[src/rtl/wb_dma_master_pkg.sv]
// Shared encodings for the wishbone DMA master: bus cycle-type codes and FSM states.
package wb_dma_master_pkg;

  localparam logic [2:0] CTI_CLASSIC = 3'b000;
  localparam logic [2:0] CTI_INCR    = 3'b010;
  localparam logic [2:0] CTI_END     = 3'b111;
  localparam logic [1:0] BTE_LINEAR  = 2'b00;
  localparam logic [3:0] SEL_ALL     = 4'hF;

  typedef enum logic [1:0] {
    S_IDLE,
    S_RD,
    S_WR,
    S_FIN
  } state_t;

endpackage

[src/rtl/wb_dma_master_if.sv]
// Wishbone master-port bundle; signal names match the original flat ports.
interface wb_dma_master_if;

  logic        wbm_cyc_o;
  logic        wbm_stb_o;
  logic [29:0] wbm_addr_o;
  logic [2:0]  wbm_cti_o;
  logic [1:0]  wbm_bte_o;
  logic [3:0]  wbm_sel_o;
  logic        wbm_we_o;
  logic [31:0] wbm_data_o;
  logic [31:0] wbm_data_i;
  logic        wbm_ack_i;
  logic        wbm_err_i;

  modport master (
    output wbm_cyc_o, wbm_stb_o, wbm_addr_o, wbm_cti_o, wbm_bte_o,
           wbm_sel_o, wbm_we_o, wbm_data_o,
    input  wbm_data_i, wbm_ack_i, wbm_err_i
  );

  modport slave (
    input  wbm_cyc_o, wbm_stb_o, wbm_addr_o, wbm_cti_o, wbm_bte_o,
           wbm_sel_o, wbm_we_o, wbm_data_o,
    output wbm_data_i, wbm_ack_i, wbm_err_i
  );

endinterface

[src/rtl/wb_dma_buf.sv]
// Burst staging buffer: one synchronous write port, one asynchronous read port.
module wb_dma_buf #(
  parameter int unsigned ADDR_BITS = 4
) (
  input  logic                 clk,
  input  logic                 we,
  input  logic [ADDR_BITS-1:0] waddr,
  input  logic [31:0]          wdata,
  input  logic [ADDR_BITS-1:0] raddr,
  output logic [31:0]          rdata
);

  logic [31:0] mem [0:(2**ADDR_BITS)-1];

  // Capture read-burst data as each beat is acknowledged.
  always_ff @(posedge clk) begin
    if (we) mem[waddr] <= wdata;
  end

  assign rdata = mem[raddr];

endmodule

[src/rtl/wb_dma_master.sv]
// Wishbone DMA master: copies a word block via read bursts into a local buffer
// followed by write bursts out of it, chunked to the buffer depth.
module wb_dma_master
  import wb_dma_master_pkg::*;
#(
  parameter int unsigned BUF_ADDR_BITS = 4,
  parameter int unsigned LEN_BITS      = 16
) (
  input  logic                clk,
  input  logic                rst_n,
  input  logic                start,
  input  logic [29:0]         src_addr,
  input  logic [29:0]         dst_addr,
  input  logic [LEN_BITS-1:0] length,
  output logic                busy,
  output logic                done,
  output logic                err,
  wb_dma_master_if.master     bus
);

  localparam int unsigned CW = BUF_ADDR_BITS + 1;
  localparam logic [CW-1:0] MAX_CHUNK = {1'b1, {BUF_ADDR_BITS{1'b0}}};

  state_t                   state_q, state_d;
  logic                     gap_q, gap_d;
  logic [29:0]              src_q, src_d;
  logic [29:0]              dst_q, dst_d;
  logic [LEN_BITS-1:0]      rem_q, rem_d;
  logic [CW-1:0]            chunk_q, chunk_d;
  logic [BUF_ADDR_BITS-1:0] beat_q, beat_d;
  logic                     err_q, err_d;

  logic                     active;
  logic                     last_beat;
  logic [LEN_BITS-1:0]      rem_after;
  logic                     buf_we;
  logic [31:0]              buf_rdata;

  function automatic logic [CW-1:0] chunk_of(input logic [LEN_BITS-1:0] n);
    if (n >= LEN_BITS'(MAX_CHUNK)) return MAX_CHUNK;
    return n[CW-1:0];
  endfunction

  wb_dma_buf #(.ADDR_BITS(BUF_ADDR_BITS)) u_buf (
    .clk   (clk),
    .we    (buf_we),
    .waddr (beat_q),
    .wdata (bus.wbm_data_i),
    .raddr (beat_q),
    .rdata (buf_rdata)
  );

  // The one-cycle bus-idle gap between phases is a flag inside RD/WR rather
  // than separate states, so the bus strobe is simply "in RD/WR and not gap".
  assign active    = ((state_q == S_RD) || (state_q == S_WR)) && !gap_q;
  assign last_beat = ({1'b0, beat_q} == (chunk_q - CW'(1)));
  assign rem_after = rem_q - LEN_BITS'(chunk_q);

  // State and datapath registers.
  always_ff @(posedge clk or negedge rst_n) begin
    if (!rst_n) begin
      state_q <= S_IDLE;
      gap_q   <= 1'b0;
      src_q   <= '0;
      dst_q   <= '0;
      rem_q   <= '0;
      chunk_q <= '0;
      beat_q  <= '0;
      err_q   <= 1'b0;
    end else begin
      state_q <= state_d;
      gap_q   <= gap_d;
      src_q   <= src_d;
      dst_q   <= dst_d;
      rem_q   <= rem_d;
      chunk_q <= chunk_d;
      beat_q  <= beat_d;
      err_q   <= err_d;
    end
  end

  // Next-state, counter updates and buffer write enable.
  always_comb begin
    state_d = state_q;
    gap_d   = gap_q;
    src_d   = src_q;
    dst_d   = dst_q;
    rem_d   = rem_q;
    chunk_d = chunk_q;
    beat_d  = beat_q;
    err_d   = 1'b0;
    buf_we  = 1'b0;
    case (state_q)
      S_IDLE: begin
        if (start) begin
          if (length == '0) begin
            state_d = S_FIN;
          end else begin
            src_d   = src_addr;
            dst_d   = dst_addr;
            rem_d   = length;
            chunk_d = chunk_of(length);
            beat_d  = '0;
            gap_d   = 1'b0;
            state_d = S_RD;
          end
        end
      end
      S_RD: begin
        if (gap_q) begin
          gap_d = 1'b0;
        end else if (bus.wbm_err_i) begin
          err_d   = 1'b1;
          state_d = S_IDLE;
        end else if (bus.wbm_ack_i) begin
          buf_we = 1'b1;
          src_d  = src_q + 30'd1;
          if (last_beat) begin
            beat_d  = '0;
            gap_d   = 1'b1;
            state_d = S_WR;
          end else begin
            beat_d = beat_q + BUF_ADDR_BITS'(1);
          end
        end
      end
      S_WR: begin
        if (gap_q) begin
          gap_d = 1'b0;
        end else if (bus.wbm_err_i) begin
          err_d   = 1'b1;
          state_d = S_IDLE;
        end else if (bus.wbm_ack_i) begin
          dst_d = dst_q + 30'd1;
          if (last_beat) begin
            rem_d  = rem_after;
            beat_d = '0;
            if (rem_after != '0) begin
              chunk_d = chunk_of(rem_after);
              gap_d   = 1'b1;
              state_d = S_RD;
            end else begin
              state_d = S_FIN;
            end
          end else begin
            beat_d = beat_q + BUF_ADDR_BITS'(1);
          end
        end
      end
      S_FIN:   state_d = S_IDLE;
      default: state_d = S_IDLE;
    endcase
  end

  // Bus outputs decoded from the registered state so reset drops them at once.
  always_comb begin
    bus.wbm_cyc_o  = active;
    bus.wbm_stb_o  = active;
    bus.wbm_we_o   = active && (state_q == S_WR);
    bus.wbm_addr_o = '0;
    bus.wbm_cti_o  = CTI_CLASSIC;
    bus.wbm_data_o = '0;
    if (active) begin
      bus.wbm_addr_o = (state_q == S_WR) ? dst_q : src_q;
      if (chunk_q == CW'(1))  bus.wbm_cti_o = CTI_CLASSIC;
      else if (last_beat)     bus.wbm_cti_o = CTI_END;
      else                    bus.wbm_cti_o = CTI_INCR;
      if (state_q == S_WR) bus.wbm_data_o = buf_rdata;
    end
  end

  assign bus.wbm_bte_o = BTE_LINEAR;
  assign bus.wbm_sel_o = SEL_ALL;

  assign busy = (state_q == S_RD) || (state_q == S_WR);
  assign done = (state_q == S_FIN);
  assign err  = err_q;

endmodule

[src/flat_wrapper.sv]
// flat-port wrapper written by rule: the top's interface ports become plain ports
module wb_dma_master_flat import wb_dma_master_pkg::*;
#(
  parameter int unsigned BUF_ADDR_BITS = 4,
  parameter int unsigned LEN_BITS      = 16
)
  (clk, rst_n, start, src_addr, dst_addr, length, busy, done, err, bus_wbm_cyc_o, bus_wbm_stb_o, bus_wbm_addr_o, bus_wbm_cti_o, bus_wbm_bte_o, bus_wbm_sel_o, bus_wbm_we_o, bus_wbm_data_o, bus_wbm_data_i, bus_wbm_ack_i, bus_wbm_err_i);
  wb_dma_master_if bus_i ();
  input  logic clk;
  input  logic rst_n;
  input  logic start;
  input  logic [29:0] src_addr;
  input  logic [29:0] dst_addr;
  input  logic [LEN_BITS-1:0] length;
  output logic busy;
  output logic done;
  output logic err;
  output wire logic [$bits(bus_i.wbm_cyc_o)-1:0] bus_wbm_cyc_o;
  output wire logic [$bits(bus_i.wbm_stb_o)-1:0] bus_wbm_stb_o;
  output wire logic [$bits(bus_i.wbm_addr_o)-1:0] bus_wbm_addr_o;
  output wire logic [$bits(bus_i.wbm_cti_o)-1:0] bus_wbm_cti_o;
  output wire logic [$bits(bus_i.wbm_bte_o)-1:0] bus_wbm_bte_o;
  output wire logic [$bits(bus_i.wbm_sel_o)-1:0] bus_wbm_sel_o;
  output wire logic [$bits(bus_i.wbm_we_o)-1:0] bus_wbm_we_o;
  output wire logic [$bits(bus_i.wbm_data_o)-1:0] bus_wbm_data_o;
  input wire logic [$bits(bus_i.wbm_data_i)-1:0] bus_wbm_data_i;
  input wire logic [$bits(bus_i.wbm_ack_i)-1:0] bus_wbm_ack_i;
  input wire logic [$bits(bus_i.wbm_err_i)-1:0] bus_wbm_err_i;
  assign bus_wbm_cyc_o = bus_i.wbm_cyc_o;
  assign bus_wbm_stb_o = bus_i.wbm_stb_o;
  assign bus_wbm_addr_o = bus_i.wbm_addr_o;
  assign bus_wbm_cti_o = bus_i.wbm_cti_o;
  assign bus_wbm_bte_o = bus_i.wbm_bte_o;
  assign bus_wbm_sel_o = bus_i.wbm_sel_o;
  assign bus_wbm_we_o = bus_i.wbm_we_o;
  assign bus_wbm_data_o = bus_i.wbm_data_o;
  assign bus_i.wbm_data_i = bus_wbm_data_i;
  assign bus_i.wbm_ack_i = bus_wbm_ack_i;
  assign bus_i.wbm_err_i = bus_wbm_err_i;
  wb_dma_master #(.BUF_ADDR_BITS(BUF_ADDR_BITS), .LEN_BITS(LEN_BITS)) u_core (.clk(clk), .rst_n(rst_n), .start(start), .src_addr(src_addr), .dst_addr(dst_addr), .length(length), .busy(busy), .done(done), .err(err), .bus(bus_i));
endmodule
[config.mk]
export PLATFORM = asap7
export DESIGN_NAME = wb_dma_master_flat
export DESIGN_NICKNAME = d
export VERILOG_FILES = /design/src/rtl/wb_dma_master_pkg.sv /design/src/rtl/wb_dma_master_if.sv /design/src/rtl/wb_dma_buf.sv /design/src/rtl/wb_dma_master.sv /design/src/flat_wrapper.sv
export SDC_FILE = /design/constraint.sdc
export NUM_CORES = 1
export LEC_CHECK = 0
export BUFFER_PORTS_ARGS = -buffer_cell BUFx2_ASAP7_75t_R
export CORE_MARGIN = 3
export CORE_UTILIZATION = 28
export CORNER = WC
export CTS_BUF_LIST = BUFx4_ASAP7_75t_R BUFx8_ASAP7_75t_R
export CTS_CLUSTER_DIAMETER = 15
export DETAILED_ROUTE_END_ITERATION = 16
export SLEW_MARGIN = 20
export SYNTH_ARGS = -nofsm -noshare
export SYNTH_HDL_FRONTEND = slang
export SYNTH_HIERARCHICAL = 1
export SYNTH_MINIMUM_KEEP_SIZE = 0
export SYNTH_SLANG_ARGS = --single-unit
[constraint.sdc]
# times in ps, capacitances in fF
create_clock -name clk -period 1020 [get_ports clk]
set_clock_uncertainty 10 [all_clocks]
set_input_delay 153 -clock clk [delete_from_list [all_inputs] [get_ports clk]]
set_output_delay 153 -clock clk [all_outputs]
set_load 10 [all_outputs]
# [After elaboration in Yosys (flattened, before gate mapping)]
# Memory sizes are Yosys's and may differ from the RTL's.
# Cells that the tools add are included.
[op_classes] addsub=5 order_cmp=2 eq_ne=22 n_mux=89 n_reduce_logical=19
[ops] op="$mux W30" count=12
[ops] op="$pmux W30 S2" count=2
[ops] op="$mux W16" count=6
[ops] op="$mux W32" count=2
[ops] op="$add A30 B1 Y30 const B" count=2
[ops] op="$mux W5" count=11
[ops] op="$ge A16 B5 Y1 const B" count=2
[ops] op="$pmux W16 S2" count=1
[ops] op="$mux W1" count=31
[ops] op="$mux W4" count=6
[ops] op="$mux W2" count=11
[ops] op="$ne A2 B2 Y1 const B" count=10
[ops] op="$reduce_and A6 Y1" count=3
[ops] op="$logic_not A16 Y1" count=1
[ops] op="$reduce_bool A16 Y1" count=1
[ops] op="$sub A16 B5 Y16" count=1
[ops] op="$reduce_and A7 Y1" count=2
[ops] op="$pmux W5 S2" count=1
[ops] op="$mux W3" count=3
[ops] op="$pmux W2 S4" count=1
[ops] op="$pmux W4 S2" count=1
[ops] op="$reduce_and A8 Y1" count=1
[ops] op="$ne A2 B1 Y1 const B" count=3
[ops] op="$ne A3 B2 Y1 const B" count=2
[ops] op="16 further kinds" count=21
[totals] regBits=89 ram_bits=512 inputBits=113 out_inout_bits=77 word_cells=146 memories=1
[mem_list] memory="u_core.u_buf.mem" words=16 width=32 read_ports=1 rd_ports_with_merged_regs=0 write_ports=1 line_no="wb_dma_buf.sv:13" text="logic [31:0] mem [0:(2**ADDR_BITS)-1];"

# [Depth between registers and ports, before layout]
# Gate-level depths: netlist (run 1).
[depth] word_depth=16 mapped_depth=12 ltp_nobuf=12

# [Modules after synthesis]
# The synthesis (run 1) kept the hierarchy.
[by_module_without_submodules] module="wb_dma_buf" instances=1 cells_each=2673 area_per_inst_um2=344.088 seq_area_each_um2=149.299
[by_module_without_submodules] module="wb_dma_master" instances=1 cells_each=887 area_per_inst_um2=107.061 seq_area_each_um2=33.738

# [Worst setup path before layout (run 1)]
# Ideal clock, no wire load.
[synth_path] path_kind="reg2out" from="reg u_core.state_q[1]" to="out bus_wbm_addr_o[18]" arrival_ps=629.6 required_time_ps=857.0 path_slack_ps=227.4 stages_incl_launch_ff=9 n_path_buf=2 path_cell_list="DFFASRHQNx1 INVx1 NAND2x1 NAND2x1 NAND2x1 INVx1 BUFx2 OA211x2 BUFx2"
[synth_via] elab_chain_len=4 elab_cells_between_ends=6 cone_classes="eq/ne (2); mux (2); reduce/logical (2)"
[synth_lines] item="from (decl)" line_no="wb_dma_master.sv:24" text="state_t state_q, state_d;"
[synth_lines] item="from (signal assigned)" line_no="wb_dma_master.sv:71" text="state_q <= state_d;"
[synth_lines] item="$eq A2 B1 Y1 or $eq A2 B2 Y1 (tied branches)"
[synth_lines] item="$logic_or A1 B1 Y1 (*)"
[synth_lines] item="via busy" line_no="flat_wrapper.sv:15" text="output logic busy;"
[synth_lines] item="$logic_and A1 B1 Y1 (*)" line_no="wb_dma_master.sv:55" text="assign active = ((state_q == S_RD) || (state_q == S_WR)) && !gap_q;"
[synth_lines] item="via bus_wbm_cyc_o" line_no="flat_wrapper.sv:18" text="output wire logic [$bits(bus_i.wbm_cyc_o)-1:0] bus_wbm_cyc_o;"
[synth_lines] item="$mux W30 (*)" line_no="wb_dma_master.sv:163" text="if (active) begin"
[synth_lines] item="to (decl)" line_no="flat_wrapper.sv:20" text="output wire logic [$bits(bus_i.wbm_addr_o)-1:0] bus_wbm_addr_o;"
# The timed path passes the listed nets; every way through them passes the cells marked *.

# [Worst setup path in the final report (run 1)]
[layout_path] from="reg u_core.beat_q[2]" to="out bus_wbm_data_o[0]"
[layout_via] elab_chain_len=3
[layout_lines] item="from (decl)" line_no="wb_dma_master.sv:30" text="logic [BUF_ADDR_BITS-1:0] beat_q, beat_d;"
[layout_lines] item="from (signal assigned)" line_no="wb_dma_master.sv:77" text="beat_q <= beat_d;"
[layout_lines] item="$mem_v2 Z16 W32"
[layout_lines] item="via u_core.buf_rdata[0]" line_no="wb_dma_master.sv:37" text="logic [31:0] buf_rdata;"
[layout_lines] item="$mux W32" line_no="wb_dma_master.sv:168" text="if (state_q == S_WR) bus.wbm_data_o = buf_rdata;"
[layout_lines] item="$mux W32" line_no="wb_dma_master.sv:163"
[layout_lines] item="to (decl)" line_no="flat_wrapper.sv:25" text="output wire logic [$bits(bus_i.wbm_data_o)-1:0] bus_wbm_data_o;"
# The timed path passes the listed nets, and every way through them passes these cells.

==> summary.md, run 1 <==
| Metric | Value |
|---|---|
| CTS tree | `built` |
| Vias per inst | `between 7 and 8` |
| Critical path peak fanout | `27` |
| Ranking of synthesized cells by area | `DFFHQNx1, AO21x1, NOR2x1` |
| Placed cell count | `a little under 4,000` |
| Least-Margin Pin Slew | `234 ps` |
| TritonCTS Buffers | `79` |
| Peak VDD IR | `between 1 and 1.5 mV` |
| Root Driver | `BUFx8` |
| GRT Resource Usage Total | `0.0597` |
| Worst Setup End Kind | `output pin` |
| Worst-skew pair later-pin latency | `139 ps` |
| Port buffer count | `183` |
| Req. time, crit path | `857 ps` |
| Simple-Gate Fraction of Synth Area | `0.220` |
| Placement Rows | `between 100 and 150` |
| Synth Warn # | `34` |
| Top-area cell type share of the netlist area | `0.331` |
| Reg2reg end | `u_core/chunk_q[3]$_DFFE_PN0P_` |
| Share of cells above drive strength 1 | `0.267` |
| Mapped Cells | `3,560` |
| CP max-delay cell | `DFFASRHQNx1` |
| R2R Setup Slk | `between 200 and 250 ps` |
| Setup TNS | `0 ps` |
| DR vias | `30,900` |
| Crit path buf inv count | `4` |
| DRT iter0 DRCs | `about 900` |
| Yosys cell types | `42` |
| Post-DR wirelength/cell | `about 2.7 um` |
| Register area share after synthesis | `0.406` |
| XOR/XNOR Fraction of Synth Area | `0.00640` |
| DRT antenna net count | `0` |
| Rel. slew slack | `0.269` |
| Post-synth top cells | `AO21x1, DFFHQNx1, NOR2x1` |
| HP Class | `input pin to asynchronous set/reset pin` |
| Die W | `roughly 46 um` |
| Most frequent cell after synthesis | `AO21x1` |
| Post-synth top area cell | `DFFHQNx1` |
| # fillers | `7,132` |
| Compound-Gate Fraction of Synth Area | `0.262` |
| Core footprint | `approximately 0.0016 sq mm` |
| Max-slew violation count | `0` |
| Detailed-route DRC error count | `0` |
| Non-Filler Instances | `4,061` |
| Pleak | `5330 nW` |
| Largest net degree at the start of global routing | `70` |
| Postcts setup bufs | `0` |
| Crit Reg-Reg Startpoint | `u_core/chunk_q[1]$_DFFE_PN0P_` |
| Flop and latch count out of synthesis | `601` |
| PwrDens | `5470 mW/mm^2` |
| Fin nets | `3,755` |
| Final GP Congestion | `0.549` |
| Drt first pass iters | `6` |
| Post-Syn Area | `451 sq um` |
| Initial core utilization | `0.284` |
| CTS H-tree depth | `3` |
| Adder-Cell Fraction of Synth Area | `0.00103` |
| Crit-path leading delay family | `buffers and inverters` |
| # setup viols final | `0` |
| Tmin final | `around 1000 ps` |
| DP Area | `454 sq um` |
| CP Launch Type | `flop` |
| Unrepaired setup endpoints after global routing | `false` |
| Clock tree sinks | `601` |
| Layout Area Growth over Synthesis | `5.55%` |
| Antenna cells | `0` |
| HPWL after DPL | `6770 um` |
| Aggregate global routing overflow | `0` |
| Synth Area per Inst | `0.127 sq um` |
| Clock slew at reported path FFs | `22 ps` |
| Max Fclk | `1.03 GHz` |
| Post-CTS Hold Fix Bufs | `0` |
| Clk buf depth | `3` |
| Die height | `46.1 um` |
| Ys async rst share | `0.148` |
| Tcrit/Tclk final | `0.952` |
| Crit-path cells | `INVx1 -> INVx1 -> OR2x2 -> BUFx2 -> OA33x2 -> AND2x4 -> AND2x2 -> BUFx2` |
| Die ar. | `around 0.0021 sq mm` |
| Max cap viols | `0` |
| First-pass GRT wire length | `16,000 um` |
| WP data arrival | `between 800 and 900 ps` |
| Post-Route WL | `roughly 11,000 um` |
| Final Hold Vio Count | `0` |
| Dominant synthesized flop cell | `DFFHQNx1` |
| WS Path Type | `flop to output pin` |
| Vias in the first global route | `27,300` |
| # IOs | `190` |
| Worst stage delay on the critical path | `131 ps` |
| Worst r2r path cells | `11` |
| Status | `finished, final reports clean` |
| Design area | `476 sq um` |
| Main combinational cell family by area after synthesis | `compound AO/OA/AOI/OAI gates` |
-- stage by stage --
stage	setup WS (ps)	hold WS [ps]	util	total power, mW
2_1_floorplan	227	77.4	-	2.02
3_3_place_gp	109	81.8	0.286	2.12
3_5_place_dp	105	84.0	0.286	2.12
4_1_cts	2.09	20.5	0.299	2.60
5_1_grt	10.2	21.4	0.299	2.69
6_report	49.1	37.5	0.299	2.60
-- registers in the layout, summed over array words and instances, names as in the netlist --
name,flops
u_core/err,1
u_core/chunk_q,5
u_core/src_q,30
u_core/beat_q,4
u_core/rem_q,16
u_core/state_q,2
u_core/u_buf/mem,512
u_core/dst_q,30
u_core/gap_q,1
-- power breakdown --
part	switching, mW	internal (mW)	total, mW
clock network	0.204	0.286	0.491
registers	0.137	0.817	0.956
logic	0.578	0.575	1.16
total	0.918	1.68	2.60
-- how the worst max path moves through the flow --
stage | cells after the start | slack, ps | end | from
6_report | 8 | 49 | bus_wbm_data_o[0] | u_core/beat_q[2]$_DFFE_PN0P_
3_3_place_gp | 9 | 109 | u_core/chunk_q[2]$_DFFE_PN0P_ | length[13]
2_1_floorplan | 8 | 227 | bus_wbm_addr_o[18] | u_core/state_q[1]$_DFFE_PN0P_
5_1_grt | 8 | 10 | bus_wbm_data_o[4] | u_core/beat_q[2]$_DFFE_PN0P_
4_1_cts | 8 | 2 | bus_wbm_data_o[26] | u_core/beat_q[0]$_DFFE_PN0P_
3_5_place_dp | 9 | 105 | u_core/chunk_q[2]$_DFFE_PN0P_ | length[9]
-- cell families (layout without fill, tap and decap cells) --
group                      Yosys count  count (layout)
buffers and inverters              701             741
and+or+nand+nor                   1097            1097
xor gates and xnor gates            18              18
DFF                                601             601
other                                2              95
adders and majority gates            3               3
AOI/OAI and AO/OA                 1138            1138
-- cell usage in the layout (no fill, tap or decap), types with 64 or more instances in the layout --
cell type	instances
BUFx8	96
BUFx2	209
DFFHQNx1	512
OA33x2	64
DFFASRHQNx1	89
NAND2x1	381
INVx1	346
AO21x1	554
OA21x2	102
OA211x2	294
TIEHIx1	93
NOR2x1	474
-- timing repair --
action | in CTS | in global routing
setup endpoints to repair | 0 | 10
hold endpoints to repair | 0 | 0
gates resized for setup | 0 | 1
-- metal layers --
metal,wire length [um],vias up,global-route usage
M7,0,-,0
M6,0,0,0
M5,348,0,0.0138
M4,1110,199,0.0245
M3,4930,1474,0.113
M2,4550,17200,0.140
M1,-,12000,-
-- layout make-up --
cell class              instances  area [sq um]  share of cell area
multi-input cells            2256           221               0.463
inverters                     351          15.5              0.0326
well taps                     368          10.7              0.0225
clock buffers                 121          19.3              0.0406
repair buffers                257          21.0              0.0442
tie cells                      95          4.16             0.00873
flip-flops and latches        601           183               0.384
clock inverters                12          1.69             0.00355
Power figures use the tool's default switching activity.
==> run 2: changes to the inputs <==
--- a/config.mk
+++ b/config.mk
@@ -5,7 +5,9 @@
 export SDC_FILE = /design/constraint.sdc
 export NUM_CORES = 1
 export LEC_CHECK = 0
+export ABC_AREA = 1
 export BUFFER_PORTS_ARGS = -buffer_cell BUFx2_ASAP7_75t_R
+export CORE_ASPECT_RATIO = 0.9
 export CORE_MARGIN = 3
 export CORE_UTILIZATION = 28
 export CORNER = WC
==> constraint.sdc (replaced) <==
# times in ps, capacitances in fF
create_clock -name clk -period 1020 [get_ports clk]
set_clock_uncertainty 10 [all_clocks]
set_input_delay 153 -clock clk [delete_from_list [all_inputs] [get_ports clk]]
set_output_delay 153 -clock clk [all_outputs]
set_load 1 [all_outputs]
==> run 2 against run 1 <==
Net effect:
- the run now ends with slew limit unresolved
- routed wire length grew 8.3%
- cell count grew 5.5%
- setup slack lost 0.62 ps
- utilization shrank 0.39 points
- critical endpoint is now bus_wbm_data_o[28]
- highest routed layer is now M6
==> summary.md, run 2 <==
| Metric | Value |
|---|---|
| Status | `finished with violations` |
| Failing checks | `slew limit` |
| Largest regs | `u_core/u_buf/mem (512), u_core/dst_q (30), u_core/src_q (30)` |
| Req. time, crit path | `857 ps` |
| Final GP Congestion | `0.553` |
| Post-CTS Hold Fix Bufs | `0` |
| Flop and latch count out of synthesis | `601` |
| Rel. slew slack | `-0.291` |
| Post-Route WL | `11,800 um` |
| Drt first pass iters | `4` |
| CP max-delay cell | `DFFASRHQNx1` |
| Post-DR wirelength/cell | `about 2.8 um` |
| Port buffer count | `183` |
| Clock tree sinks | `601` |
| Core footprint | `0.00176 sq mm` |
| Max reg flops | `512` |
| Mapped Cells | `between 3,000 and 4,000` |
| Setup TNS | `0 ps` |
| Comb power frac | `0.459` |
| Placement Rows | `147` |
| Detailed-route DRC error count | `0` |
| Clk buf depth | `3` |
| Initial core utilization | `0.282` |
| Largest net degree at the start of global routing | `153` |
| DR vias | `32,600` |
| Max Fclk | `1.03 GHz` |
| First-pass GRT wire length | `17,500 um` |
| Tcrit/Tclk final | `0.952` |
| Unrepaired setup endpoints after global routing | `false` |
| Top-area cell type share of the netlist area | `0.301` |
| Critical path peak fanout | `89` |
| Peak VDD IR | `2.25 mV` |
| Least-Margin Pin Slew | `a little over 400 ps` |
| Fin nets | `3,976` |
| WS Path Type | `flop to output pin` |
| CTS H-tree depth | `3` |
| Aggregate global routing overflow | `0` |
| Worst Slack Setup Final | `48.5 ps` |
| Crit-path cells | `INVx6 -> CKINVDCx16 -> BUFx24 -> NAND2x1 -> AOI21x1 -> AOI21x1 -> NAND2x1 -> NAND2x1 -> AND3x1 -> BUFx2` |
| Final Hold Vio Count | `0` |
| Die height | `45.9 um` |
| Placed cell count | `between 4,000 and 5,000` |
| WP data arrival | `809 ps` |
| CTS tree | `built` |
| Vias in the first global route | `29,100` |
| Yosys cell types | `49` |
| Pleak | `5800 nW` |
| Vias per inst | `7.62` |
| GRT Resource Usage Total | `0.0602` |
| Clock power frac | `0.168` |
| Most flop-heavy register | `u_core/u_buf/mem` |
| Die W | `between 50 and 60 um` |
| Worst-skew pair later-pin latency | `139 ps` |
| TritonCTS Buffers | `77` |
| # IOs | `190` |
| DRT antenna net count | `0` |
| Tmin final | `approximately 970 ps` |
| PwrDens | `about 5500 mW/mm^2` |
| Ys async rst share | `0.148` |
| Ranking of synthesized cells by area | `DFFHQNx1, NAND2x1, OAI21x1` |
| CP Launch Type | `flop` |
| Synth Warn # | `34` |
| Sequential Power Share | `0.373` |
| Clock slew at reported path FFs | `23 ps` |
| Dominant synthesized flop cell | `DFFHQNx1` |
| # setup viols final | `0` |
| Layout Area Growth over Synthesis | `4.76%` |
| Sw Ratio | `0.395` |
| Synth Area per Inst | `0.132 sq um` |
| Share of cells above drive strength 1 | `0.206` |
| Dpl ws | `176 ps` |
| Register area share after synthesis | `0.369` |
| Crit-path leading delay family | `buffers and inverters` |
| Worst stage delay on the critical path | `roughly 130 ps` |
| Most frequent cell after synthesis | `NAND2x1` |
| HP Class | `input pin to flop` |
| DRT iter0 DRCs | `419` |
| Die ar. | `0.00231 sq mm` |
| # fillers | `7,768` |
| Pint | `1.74 mW` |
| Post-Syn Area | `496 sq um` |
| Root Driver | `BUFx8` |
| HPWL after DPL | `7680 um` |
| Leading cell type in the layout, fill and taps excluded | `NAND2x1` |
| Non-Filler Instances | `4,283` |
| Commonest non-fill, non-tap cells in the layout | `NAND2x1, OAI21x1, DFFHQNx1` |
| Post-synth top cells | `NAND2x1, OAI21x1, DFFHQNx1` |
| CP most frequent cell | `NAND2x1` |
| Post-synth top area cell | `DFFHQNx1` |
| NetSw | `around 1.1 mW` |
| Worst Setup End Kind | `output pin` |
| Crit path buf inv count | `4` |
| Max cap viols | `0` |
| Max-slew violation count | `52` |
| Antenna cells | `0` |
==> run 2: cell count changes in the layout (fill, tap and decap cells not counted), sizes merged, moves of 78 or more <==
cell   before  now
NOR2      474  222
NAND2     381  797
AO21      554  167
OA21      102  180
OA211     294    2
AOI21      24  378
OAI21      19  529
INV       360  179
==> run 2: worst paths after layout <==
kind,end,cells past startpoint,startpoint,slack [ps]
max,bus_wbm_data_o[28],10,u_core/beat_q[0]$_DFFE_PN0P_,48
min,u_core/src_q[1]$_DFFE_PN0P_,3,src_addr[1],39
max reg2reg,u_core/src_q[17]$_DFFE_PN0P_,9,u_core/state_q[1]$_DFFE_PN0P_,201
min reg2reg,u_core/u_buf/mem[5][31]$_DFFE_PP_,1,u_core/u_buf/mem[5][31]$_DFFE_PP_,66
max in group asynchronous,u_core/src_q[25]$_DFFE_PN0P_,4,rst_n,697
min in group asynchronous,u_core/dst_q[0]$_DFFE_PN0P_,1,rst_n,49
==> run 2: layout make-up <==
cell class                      count  area, sq um  area share
Timing Repair inverter              1       0.0875    0.000168
Sequential cell                   601          183       0.352
Clock buffer                      113         18.2      0.0351
Tie cell                           95         4.16     0.00799
Tap cell                          368         10.7      0.0206
Clock inverter                     19         2.30     0.00443
Multi-Input combinational cell   2662          270       0.519
Timing Repair Buffer              260         23.5      0.0453
Inverter                          164         8.03      0.0155
==> run 2: metal layers <==
layer  routed length (um)  track usage  share of wire  vias up
M1                      -            -              -    12500
M2                   5120        0.148           0.43    18400
M3                   5020        0.105           0.42     1511
M4                   1290       0.0286           0.11      207
M5                    422       0.0143          0.036        5
M6                      2            0        0.00017        0
M7                      0            0              0        -
==> run 2: cells by family after synthesis <==
| kind of cell | Yosys count | synth area share |
|---|---|---|
| AND/OR/NAND/NOR | 1320 | 0.238 |
| flip-flops | 601 | 0.369 |
| XOR/XNOR | 23 | 0.00746 |
| buffers and inverters | 502 | 0.0874 |
| AO/OA/AOI/OAI | 1318 | 0.298 |
| other | 2 | 0.000176 |
| adder cells (fa/ha/maj) | 1 | 0.000411 |
==> run 2: per-stage QoR <==
| stage | total power [mW] | hold slack [ps] | area [sq um] | utilization |
|---|---|---|---|---|
| final | 2.88 | 39.4 | 520 | 0.296 |
| after global routing | 2.99 | 22.6 | 520 | 0.296 |
| after CTS | 2.87 | 23.0 | 516 | 0.293 |
| after detailed placement | 2.40 | 66.0 | 496 | 0.282 |
| after global placement | 2.39 | 65.3 | 496 | 0.282 |
| after floorplan | 2.23 | 62.8 | 500 | - |
==> run 2: repair_timing <==
item                       4_1_cts  5_1_grt
setup endpoints to repair        0       11
resized for setup                0        2
setup buffers                    0        2
==> run 2: worst min-delay path: stages <==
cell and delay [ps]:
BUFx2 24, NAND2x1 18, AOI22x1 16
==> run 2: power groups by stage <==
stage	Combinational [mW]	Sequential, mW	Clock, mW
after floorplan	1.16	1.07	0
after global placement	1.30	1.09	0
after detailed placement	1.30	1.09	0
after CTS	1.31	1.08	0.488
after global routing	1.40	1.09	0.510
final	1.32	1.07	0.482
==> run 3: changes to the inputs <==
--- a/config.mk
+++ b/config.mk
@@ -6,7 +6,6 @@
 export NUM_CORES = 1
 export LEC_CHECK = 0
 export ABC_AREA = 1
-export BUFFER_PORTS_ARGS = -buffer_cell BUFx2_ASAP7_75t_R
 export CORE_ASPECT_RATIO = 0.9
 export CORE_MARGIN = 3
 export CORE_UTILIZATION = 28
@@ -14,7 +13,8 @@
 export CTS_BUF_LIST = BUFx4_ASAP7_75t_R BUFx8_ASAP7_75t_R
 export CTS_CLUSTER_DIAMETER = 15
 export DETAILED_ROUTE_END_ITERATION = 16
-export SLEW_MARGIN = 20
+export DONT_BUFFER_PORTS = 1
+export SLEW_MARGIN = 15
 export SYNTH_ARGS = -nofsm -noshare
 export SYNTH_HDL_FRONTEND = slang
 export SYNTH_HIERARCHICAL = 1
==> run 3 against run 2 <==
Net effect:
- the flow now finishes without violations
- hold slack lost 25 ps
- power shrank 1.7%
- flip-flop and latch count is the same
- setup slack gained 22 ps
- clock-buffer cell count grew 8
- clock power grew 2%
- design area shrank 1.9%
- critical endpoint is now bus_wbm_addr_o[0]
- largest cell class unchanged
- largest power group unchanged
==> summary.md, run 3 (synthesized netlist as in run 2, its figures left out) <==
| Metric | Value |
|---|---|
| Max Fclk | `roughly 1.1 GHz` |
| Hold path endpoint | `u_core/dst_q[19]$_DFFE_PN0P_` |
| Crit path buf inv count | `2` |
| DRT antenna net count | `0` |
| Critical path peak fanout | `29` |
| Final GP Congestion | `0.554` |
| Unrepaired setup endpoints after global routing | `false` |
| Root Driver | `BUFx8` |
| Placement Rows | `147` |
| CTS H-tree depth | `3` |
| Port buffer count | `0` |
| Vias in the first global route | `28,600` |
| Clock tree sinks | `601` |
| Reg area | `between 150 and 200 sq um` |
| Fin nets | `between 3,000 and 4,000` |
| Clock slew at reported path FFs | `around 21 ps` |
| Setup TNS | `0 ps` |
| Crit Reg-Reg Startpoint | `u_core/state_q[1]$_DFFE_PN0P_` |
| TritonCTS Buffers | `79` |
| M4 wire length | `1280 um` |
| Worst Setup End Kind | `output pin` |
| # IOs | `190` |
| Initial core utilization | `0.282` |
| Antenna cells | `0` |
| Detailed-route DRC error count | `0` |
| HPWL after DPL | `7590 um` |
| Largest net degree at the start of global routing | `90` |
| Vias per inst | `about 7.8` |
| Die height | `around 46 um` |
| Layout Area Growth over Synthesis | `2.78%` |
| Commonest non-fill, non-tap cells in the layout | `NAND2x1, OAI21x1, DFFHQNx1` |
| WP data arrival | `787 ps` |
| Aggregate global routing overflow | `0` |
| Post-DR wirelength/cell | `roughly 3 um` |
| M3 WL | `around 5500 um` |
| Worst r2r path cells | `9` |
| PwrDens | `5540 mW/mm^2` |
| Crit-path leading delay family | `simple AND/OR/NAND/NOR gates` |
| Wl on M2 | `between 5000 and 6000 um` |
| Cell depth of the worst hold path | `2` |
| Worst-skew pair later-pin latency | `139 ps` |
| Tmin final | `~950 ps` |
| CP Launch Type | `flop` |
| Final Core Density | `0.290` |
| Design area | `510 sq um` |
| Dpl ws | `193 ps` |
| Pleak | `5590 nW` |
| DP Area | `roughly 480 sq um` |
| Hold_sp | `dst_addr[19]` |
| R2R Setup Slk | `between 200 and 250 ps` |
| Die W | `50.4 um` |
| Worst stage delay on the critical path | `142 ps` |
| DRT iter0 DRCs | `427` |
| Final Hold Vio Count | `0` |
| Most flop-heavy register | `u_core/u_buf/mem` |
| Die ar. | `0.00231 sq mm` |
| Drt first pass iters | `4` |
| GRT Resource Usage Total | `0.0615` |
| CP most frequent cell | `NOR2x1` |
| Largest regs | `u_core/u_buf/mem (512), u_core/dst_q (30), u_core/src_q (30)` |
| CTS tree | `built` |
| Tcrit/Tclk final | `0.931` |
| # setup viols final | `0` |
| Core footprint | `0.00176 sq mm` |
| HP Class | `input pin to flop` |
| Clk buf depth | `3` |
| Post-Route WL | `12,200 um` |
| WS Path Type | `flop to output pin` |
| Leading cell type in the layout, fill and taps excluded | `NAND2x1` |
| Area of the multi-input gates | `270 sq um` |
| Max cap viols | `0` |
| Postcts setup bufs | `0` |
| Share of cells above drive strength 1 | `0.186` |
| Least-Margin Pin Slew | `287 ps` |
| Crit-path cells | `INVx1 -> NOR2x1 -> NOR2x1 -> NOR2x1 -> BUFx2 -> OA21x2 -> OA21x2` |
| Reg2reg end | `u_core/src_q[19]$_DFFE_PN0P_` |
| # fillers | `a little under 8,000` |
| Worst Slack Setup Final | `around 70 ps` |
| CP max-delay cell | `DFFASRHQNx1` |
| Rel. slew slack | `0.104` |
| Max reg flops | `about 510` |
| Req. time, crit path | `roughly 860 ps` |
| Max-slew violation count | `0` |
| Status | `finished, final reports clean` |
| DR vias | `approximately 33,000` |
| Peak VDD IR | `1.67 mV` |
| First-pass GRT wire length | `17,700 um` |
-- run 3: worst max-delay path by stage --
stage / cells after the start / slack [ps] / to / start
finish: 7 / 70 / bus_wbm_addr_o[0] / u_core/state_q[0]$_DFFE_PN0P_
global route: 9 / 19 / bus_wbm_data_o[31] / u_core/beat_q[0]$_DFFE_PN0P_
CTS: 8 / 31 / bus_wbm_addr_o[0] / u_core/state_q[1]$_DFFE_PN0P_
detailed placement: 8 / 193 / bus_wbm_addr_o[0] / u_core/state_q[1]$_DFFE_PN0P_
global placement: 8 / 196 / bus_wbm_addr_o[0] / u_core/state_q[1]$_DFFE_PN0P_
floorplan: 15 / 376 / u_core/chunk_q[0]$_DFFE_PN0P_ / u_core/rem_q[0]$_DFFE_PN0P_
-- run 3: power by group --
group / leakage [nW] / switching, mW / total [mW] / internal (mW)
sequential: 1910 / 0.174 / 1.08 / 0.901
clock: 371 / 0.207 / 0.490 / 0.283
combinational: 3310 / 0.733 / 1.26 / 0.523
-- run 3: area by class of cell --
| type | instances | share of cell area |
|---|---|---|
| clock buffer | 121 | 0.0375 |
| clock inverter | 12 | 0.00294 |
| inverter | 164 | 0.0157 |
| multi-input combinational | 2662 | 0.529 |
| sequential | 601 | 0.359 |
| tap | 368 | 0.0210 |
| tie | 95 | 0.00815 |
| timing repair buffer | 158 | 0.0269 |
-- run 3: per-stage QoR --
stage	cells	total power, mW	hold slack, ps
2_1_floorplan	3860	2.23	62.8
6_report	4181	2.83	14.2
3_5_place_dp	3957	2.34	65.4
3_3_place_gp	3957	2.34	64.5
5_1_grt	4181	2.94	0.0665
4_1_cts	4164	2.83	0.0894
-- run 3: layer usage --
metal,up-vias,GRT usage,part of all wire
M1,12300,-,-
M2,18600,0.148,0.42
M3,1493,0.115,0.45
M4,200,0.0255,0.10
M5,2,0.0112,0.023
M6,0,0.000369,0.00057
M7,-,0,0
-- run 3: timing repair --
action                                 in CTS  in global routing
hold buffers                               74                 15
setup endpoints to repair                   0                  1
endpoints found under the hold margin     286                 43
